==> config.mk <==
export PLATFORM = ihp-sg13g2
export DESIGN_NAME = agc_scaler_chain
export DESIGN_NICKNAME = d
export VERILOG_FILES = /design/src/rtl/agc_timer_pkg.sv /design/src/rtl/scaler_edge_det.sv /design/src/rtl/agc_scaler_chain.sv
export SDC_FILE = /design/constraint.sdc
export NUM_CORES = 1
export LEC_CHECK = 0
export BUFFER_PORTS_ARGS = -buffer_cell sg13g2_buf_4
export CORE_ASPECT_RATIO = 0.5
export CORE_MARGIN = 22
export CORE_UTILIZATION = 40
export DETAILED_ROUTE_END_ITERATION = 6
export PLACE_DENSITY = 0.63
export SLEW_MARGIN = 20
export SYNTH_ARGS = -nofsm -noshare
export SYNTH_HDL_FRONTEND = slang
export SYNTH_SLANG_ARGS = --single-unit
export TNS_END_PERCENT = 5
==> constraint.sdc <==
create_clock -name FS01_ -period 1.4 [get_ports FS01_]
set_input_delay 0.14 -clock FS01_ [delete_from_list [all_inputs] [get_ports FS01_]]
set_output_delay 0.14 -clock FS01_ [all_outputs]
set_load 0.1 [all_outputs]
==> src/rtl/agc_timer_pkg.sv <==
// agc_timer_pkg: shared timer-group constants for the scaler chain.
//   SCALER_STAGES_DEFAULT  default chain length (FS02..FS18)
//   FSnn_IDX               bit index of stage FSnn within the FS/FA/FB vectors
//   stage_period(k)        period of stage k in advancing FS01_ clocks
package agc_timer_pkg;
    localparam int SCALER_STAGES_DEFAULT = 17;
    localparam int FS02_IDX = 0;
    localparam int FS03_IDX = 1;
    localparam int FS04_IDX = 2;
    localparam int FS05_IDX = 3;
    localparam int FS06_IDX = 4;
    localparam int FS07_IDX = 5;
    localparam int FS08_IDX = 6;
    localparam int FS09_IDX = 7;
    localparam int FS10_IDX = 8;
    localparam int FS11_IDX = 9;
    localparam int FS12_IDX = 10;
    localparam int FS13_IDX = 11;
    localparam int FS14_IDX = 12;
    localparam int FS15_IDX = 13;
    localparam int FS16_IDX = 14;
    localparam int FS17_IDX = 15;
    localparam int FS18_IDX = 16;
    function automatic longint unsigned stage_period(input int k);
        return longint'(1) << (k + 1);
    endfunction
endpackage

==> src/rtl/scaler_edge_det.sv <==
// scaler_edge_det: FA/FB phase-pulse pair for one scaler stage.
//   cur  stage bit before the edge      fa  rising-edge pulse (next value)
//   nxt  stage bit after the edge       fb  falling-edge pulse (next value)
//   adv  chain advances on this edge
module scaler_edge_det (
    input  logic cur,
    input  logic nxt,
    input  logic adv,
    output logic fa,
    output logic fb
);
    assign fa = adv & ~cur & nxt;
    assign fb = adv & cur & ~nxt;
endmodule

==> src/rtl/agc_scaler_chain.sv <==
// agc_scaler_chain: STAGES-deep binary scaler clocked by FS01_ with phase pulses, wrap and tick.
//   FS01_     clock              rst       sync active-low reset
//   en        advance enable     load      preload strobe, load_val its value
//   tap_sel   stage index for tick
//   FS        stage square waves FA/FB     registered rising/falling pulses per stage
//   wrap      all-ones rollover  tick      FA of the selected stage
module agc_scaler_chain
    import agc_timer_pkg::*;
#(
    parameter int STAGES = SCALER_STAGES_DEFAULT,
    parameter int SELW   = 5
) (
    input  logic              FS01_,
    input  logic              rst,
    input  logic              en,
    input  logic              load,
    input  logic [STAGES-1:0] load_val,
    input  logic [SELW-1:0]   tap_sel,
    output logic [STAGES-1:0] FS,
    output logic [STAGES-1:0] FA,
    output logic [STAGES-1:0] FB,
    output logic              wrap,
    output logic              tick
);
    logic [STAGES-1:0] cnt, nxt, fa_n, fb_n, sel;
    logic              adv;
    assign adv = en & ~load;
    assign nxt = cnt + 1'b1;
    assign FS  = cnt;
    genvar k;
    generate
        for (k = 0; k < STAGES; k++) begin : g_stage
            scaler_edge_det u_det (
                .cur(cnt[k]),
                .nxt(nxt[k]),
                .adv(adv),
                .fa (fa_n[k]),
                .fb (fb_n[k])
            );
            // one-hot decode keeps out-of-range tap_sel values silent
            assign sel[k] = tap_sel == SELW'(k);
        end
    endgenerate
    always_ff @(posedge FS01_) begin
        if (!rst) begin
            cnt  <= '0;
            FA   <= '0;
            FB   <= '0;
            wrap <= 1'b0;
            tick <= 1'b0;
        end else begin
            cnt  <= load ? load_val : adv ? nxt : cnt;
            FA   <= fa_n;
            FB   <= fb_n;
            wrap <= adv & (&cnt);
            tick <= |(fa_n & sel);
        end
    end
endmodule

==> results by group, run 1 <==
Status
  • Outcome: complete, no violations

Setup path
  • R2R cell count: 7
  • Critical Path AT: 1310 ps
  • Setup crit start: FS[3]
  • Crit Path Max Fanout: 7
  • Critical Path RT: 1450 ps
  • R2r setup slk: 140 ps
  • Reg2Reg Launch Point: FS[3]
  • CP endpoint kind: register
  • Crit Path Class: register to register
  • FF-to-FF End: FS[14]
  • Worst setup path endpoint: FS[14]
  • CP Launch Type: register

Floorplanning
  • Die Height: 119 µm
  • DIE WIDTH: 194 µm
  • Rows: 19
  • Starting Density: 41.9%
  • Die Area: 0.0231 mm²
  • # IOs: 79
  • Core area: 0.0108 mm²
  • Tap cells: 0

Global routing
  • Vias in the first global route: 2059
  • Grt total ovfl: 0
  • Largest net degree at the start of global routing: 9
  • First-pass GRT wire length: 13900 µm
  • Number of antenna violations at the first check in global routing: 0
  • Tot GR Track Use: 5.47%

Clock network
  • CTS Buffer Depth: 2
  • CTS sink cnt: 52
  • CTS tree: built
  • Htree depth: 3
  • Root buf cell: buf_8
  • Cts bufs inserted: 9
  • Worst-Skew Late Latency: 170 ps
  • Clock Pin Slew Worst Setup and Hold Paths: 30 ps
  • Hold-fix buffers, CTS: 0

Drt
  • Post-route ant nets: 0
  • First drt pass iteration count: 4
  • WL per Instance: 23.2 µm
  • Vias per cell: 5.03
  • Via count: 1988
  • DRC: 0
  • Final wirelength: 9170 µm
  • Initial DRC count: 118

Synth
  • Yosys cell types: 33
  • Synth cell count leaders: 52 x dfrbpq_1, 25 x nor2_1, 24 x buf_1, 19 x o21ai_1, 18 x a21oi_1
  • #FFs+latches synth: 52
  • Synth Flop Type: dfrbpq_1
  • Avg Inst Size Synth: 17.3 µm²
  • Syn Std Cell Area: 0.00451 mm²
  • Post-synth top area share: 56.5%
  • Mapped Cells: 260
  • Top-count cell post-synth: dfrbpq_1
  • Ys Warns: 1
  • Synth area leaders: dfrbpq_1 56%, nor2_1 4.0%, buf_1 3.9%
  • Sequential share of the synthesized area: 56.5%
  • Post-synth top area cell: dfrbpq_1

Timing
  • Final setup fails: 0
  • Setup TNS: 0 ps
  • Post-layout min period: 1260 ps
  • Max-fanout violation count: 0
  • Worst rel slew slack: 88.9%
  • Max-slew violation count: 0
  • Final hold viol count: 0
  • Final Skew: 2.73 ps
  • Tcrit/Tclk final: 90.1%
  • FMAX: 793 MHz
  • Slew of the pin with the lowest slew margin: 279 ps

Cells and area
  • Syn-to-layout area delta: 36.1%
  • Ratio of cells with drive above 1 in the final layout: 24.3%
  • Nets@finish: 419
  • Filler instances: 602
  • Fin cells: 395
  • # diodes: 0

Power
  • Clk pwr share: 25.9%
  • Gate power share: 10.0%
  • Peak supply drop: 0.00716 V
  • Sw Share: 18.4%
  • Int Pwr: 2.63 mW
  • Pwr dens: 526 mW/mm²
  • Pwr Total: 3.23 mW
  • Reg power frac: 64.1%
  • P_leak: 324 nW
  • Switching pwr: 594 µW

Place
  • Inst Count DP: 380
  • Dpl hpwl: 7480 µm
  • IO Port Bufs: 78
  • GPL Wtd Cong: 0.506

Min path
  • Hold crit path type: primary input to register

Run
  • Max-Cap Viols: 0
-- metal layers --
| layer | GRT usage [%] | vias to the layer above | share of wire, % | routed length [µm] |
|---|---|---|---|---|
| Metal5 | 0 | - | 0.076 | 7 |
| Metal3 | 8.86 | 27 | 44 | 4050 |
| Metal1 | - | 1102 | - | - |
| Metal2 | 13.6 | 857 | 55 | 5020 |
| Metal4 | 0 | 2 | 0.98 | 90 |
-- metrics by stage --
step / setup WS [ps] / hold WS (ps) / instance area, µm² / util [%]
after floorplan: 191 / 250 / 4880 / -
after global placement: 85.4 / 306 / 5880 / 54.7
after detailed placement: 30.7 / 314 / 5880 / 54.7
after CTS: 25.4 / 125 / 6120 / 56.9
after global routing: -21.9 / 131 / 6140 / 57.1
final: 138 / 131 / 6140 / 57.1
-- state kept, by name, summed over array words and instances, names as in the netlist --
name	flops
FA	17
FS	17
FB	16
tick	1
wrap	1
-- power groups by stage --
| stage | combinational (mW) | clock (mW) | sequential, mW |
|---|---|---|---|
| detailed placement | 0.321 | 0 | 2.09 |
| floorplan | 0.218 | 0 | 2.09 |
| global placement | 0.320 | 0 | 2.09 |
| finish | 0.322 | 0.837 | 2.07 |
| CTS | 0.322 | 0.867 | 2.07 |
| global route | 0.346 | 0.914 | 2.07 |
-- worst max-delay path, cell delays in order (launching register included) --
cell,delay (ps)
dfrbpq_1,230
nand4_1,120
buf_2,120
nor2_2,150
nand3_1,220
nor2_1,110
xnor2_1,110
a21oi_1,70
-- worst min path at each step --
stage                            from  endpoint  slack [ps]  depth (start not counted)
after global placement          FS[0]     FA[0]         310                          1
final                             rst     FA[0]         130                          3
after global routing              rst     FA[0]         130                          3
after detailed placement          rst     FA[0]         310                          3
after CTS                         rst     FA[0]         120                          3
after floorplan           load_val[0]     FS[0]         250                          2
-- cells in the final DEF (no fill, tap or decap) --
cell type  synthesis  routed
nor3_2             1       2
nand3_1            7       7
tiehi              1      52
a22oi_1            2       2
a21oi_1           18      18
nand2b_1           3       3
nor2_1            25      25
or2_2              1       1
nor2_2             2       2
nor4_2             1       1
nor3_1             8       7
xor2_1             9       9
nor4_1             3       3
nand3b_1           2       2
buf_8              1       9
xnor2_1            8       8
buf_1             24      21
o21ai_1           19      19
and2_1            12      12
and3_1             2       2
buf_4              1      78
inv_1             10      14
or2_1              7       7
nand4_1           10      10
or4_1              1       1
nor2b_1           10      10
and4_1             1       1
nor2b_2            1       1
nand2_1           14      14
inv_2              1       1
buf_2              2       1
dfrbpq_1          52      52
-- cell type report --
cell class / instances / area, µm² / area share (%)
Sequential cell: 52 / 2550 / 41.5
Multi-Input combinational cell: 167 / 1630 / 26.5
Timing Repair Buffer: 100 / 1290 / 21.1
Tie cell: 52 / 377 / 6.15
Clock buffer: 9 / 212 / 3.46
Inverter: 11 / 61.7 / 1.00
Clock inverter: 4 / 21.8 / 0.355
-- logic make-up (layout without fill, tap and decap cells) --
group	after synthesis	in the layout	synth area share (%)
AND/OR/NAND/NOR	111	111	22.5
buffers and inverters	40	124	7.48
AO/OA/AOI/OAI	39	39	7.92
XOR/XNOR	17	17	5.47
other	1	52	0.161
flip-flops	52	52	56.5
-- repair_timing --
item	CTS	global route
endpoints found under the setup margin	0	8
gates resized for setup	0	1
setup buffers	0	2
Note: power is estimated with default switching activity, not from simulation.
==> run 2, diff against run 1 <==
==> constraint.sdc (replaced) <==
create_clock -name FS01_ -period 1.4 [get_ports FS01_]
set_input_delay 0 -clock FS01_ [delete_from_list [all_inputs] [get_ports FS01_]]
set_output_delay 0 -clock FS01_ [all_outputs]
set_load 0.1 [all_outputs]
==> results by group, run 2 (synthesized netlist as in run 1, its figures left out) <==
Status
  • Outcome: complete, no violations

Power
  • Pwr Total: 3.25 mW
  • Peak supply drop: 0.00301 V
  • P_leak: 325 nW
  • Pwr dens: 524 mW/mm²

Clock network
  • Worst-Skew Late Latency: 180 ps
  • CTS tree: built
  • Root buf cell: buf_8
  • Cts bufs inserted: 9
  • CTS Buffer Depth: 2
  • Htree depth: 3
  • CTS sink cnt: 52
  • Clock Pin Slew Worst Setup and Hold Paths: 40 ps

Drt
  • First drt pass iteration count: 4
  • Final wirelength: 9420 µm
  • Via count: 2022
  • Initial DRC count: 107
  • Metal2 WL: 5160 µm
  • Vias per cell: 5.08
  • WL per Instance: 23.7 µm
  • Metal4 Wirelength: 155 µm
  • Post-route ant nets: 0
  • DRC: 0
  • Wire length on Metal3: 4110 µm

Global routing
  • Number of antenna violations at the first check in global routing: 0
  • Vias in the first global route: 2162
  • First-pass GRT wire length: 14500 µm
  • Grt total ovfl: 0
  • Largest net degree at the start of global routing: 9
  • Tot GR Track Use: 5.65%

Cells and area
  • Commonest non-fill, non-tap cell in the layout: buf_4
  • Filler instances: 590
  • Ratio of cells with drive above 1 in the final layout: 24.4%
  • Commonest cells after routing, fill and taps aside: 79 x buf_4, 52 x tiehi, 50 x dfrbpq_1
  • Nets@finish: 422
  • Storage cell area: 0.00255 mm²
  • Syn-to-layout area delta: 37.4%
  • # diodes: 0
  • Final instance area: 0.00620 mm²
  • Final core area utilization: 57.6%
  • Area of the multi-input gates: 0.00162 mm²

Min path
  • HP Start: load_val[0]
  • Hold crit path type: primary input to register

Place
  • GPL Wtd Cong: 0.512
  • Area of placed instances: 0.00588 mm²
  • Dpl hpwl: 7590 µm
  • IO Port Bufs: 78

Floorplanning
  • # IOs: 79
  • DIE WIDTH: 194 µm
  • Die Height: 119 µm
  • Rows: 19
  • Die Area: 0.0231 mm²
  • Starting Density: 41.9%
  • Core area: 0.0108 mm²
  • Tap cells: 0

Timing
  • Tcrit/Tclk final: 91.4%
  • RSZ-0062 raised after global routing: yes
  • Final hold viol count: 0
  • Final Skew: 6.15 ps
  • Max-slew violation count: 0
  • FMAX: 781 MHz
  • Max-fanout violation count: 0
  • Post-layout min period: 1280 ps
  • Worst rel slew slack: 87.5%
  • Slew of the pin with the lowest slew margin: 313 ps
  • Final setup fails: 0

Setup path
  • Critical Path RT: 1450 ps
  • CP Launch Type: register
  • Crit Path Max Fanout: 5
  • Crit Path Class: register to register
  • Reg2Reg Launch Point: FS[3]
  • CP endpoint kind: register
  • Critical Path AT: 1330 ps
  • Setup crit start: FS[3]

Run
  • Max-Cap Viols: 0
-- run 2: cell types whose count changed in the layout (fill, tap and decap cells not counted), sizes merged --
| cell | delta |
|---|---|
| dlygate4sd3 | +4 |
| buf | -1 |
-- run 2: cell type report --
class | instances | share of cell area (%)
Inverter | 11 | 0.995
Timing Repair Buffer | 103 | 21.9
Sequential cell | 52 | 41.1
Tie cell | 52 | 6.09
Multi-Input combinational cell | 167 | 26.1
Clock buffer | 9 | 3.42
Clock inverter | 4 | 0.351
-- run 2: metrics by stage --
step                      hold WS (ps)  worst slack (ps)  instances  setup TNS [ps]
after detailed placement           188              23.5        380               0
final                             13.3               120        398               0
after floorplan                    110               191        311               0
after CTS                         3.87              13.1        394               0
after global routing              6.79             -30.6        398           -40.2
after global placement             184              88.2        380               0
-- run 2: what timing repair did --
item	in CTS	in global routing
setup endpoints to repair	0	13
hold buffers	1	3
setup buffers	0	1
resized for setup	0	2
hold endpoints to repair	2	3
-- run 2: layer usage --
| layer | up-vias | part of all wire (%) | track usage, % |
|---|---|---|---|
| Metal5 | - | 0 | 0 |
| Metal4 | 0 | 1.6 | 0 |
| Metal3 | 28 | 44 | 9.07 |
| Metal2 | 884 | 55 | 14.1 |
| Metal1 | 1110 | - | - |
-- run 2: path summary, 6_finish.rpt --
path	endpoint	slack, ps	depth (start not counted)
worst max-delay path	FA[16]	120	5
worst min-delay path	FS[0]	10	3
worst max register to register	FA[16]	120	5
worst min register to register	FA[3]	290	1
-- run 2: where the power goes --
part,switching (mW),internal [mW]
registers,0.0242,2.05
clock network,0.368,0.482
logic,0.215,0.113
-- run 2: worst max-delay path: stages, from the launching register on --
cell      delay (ps)
dfrbpq_2         210
nand4_1          240
or2_2            260
nor4_2           210
and2_1           150
nor2b_1           90
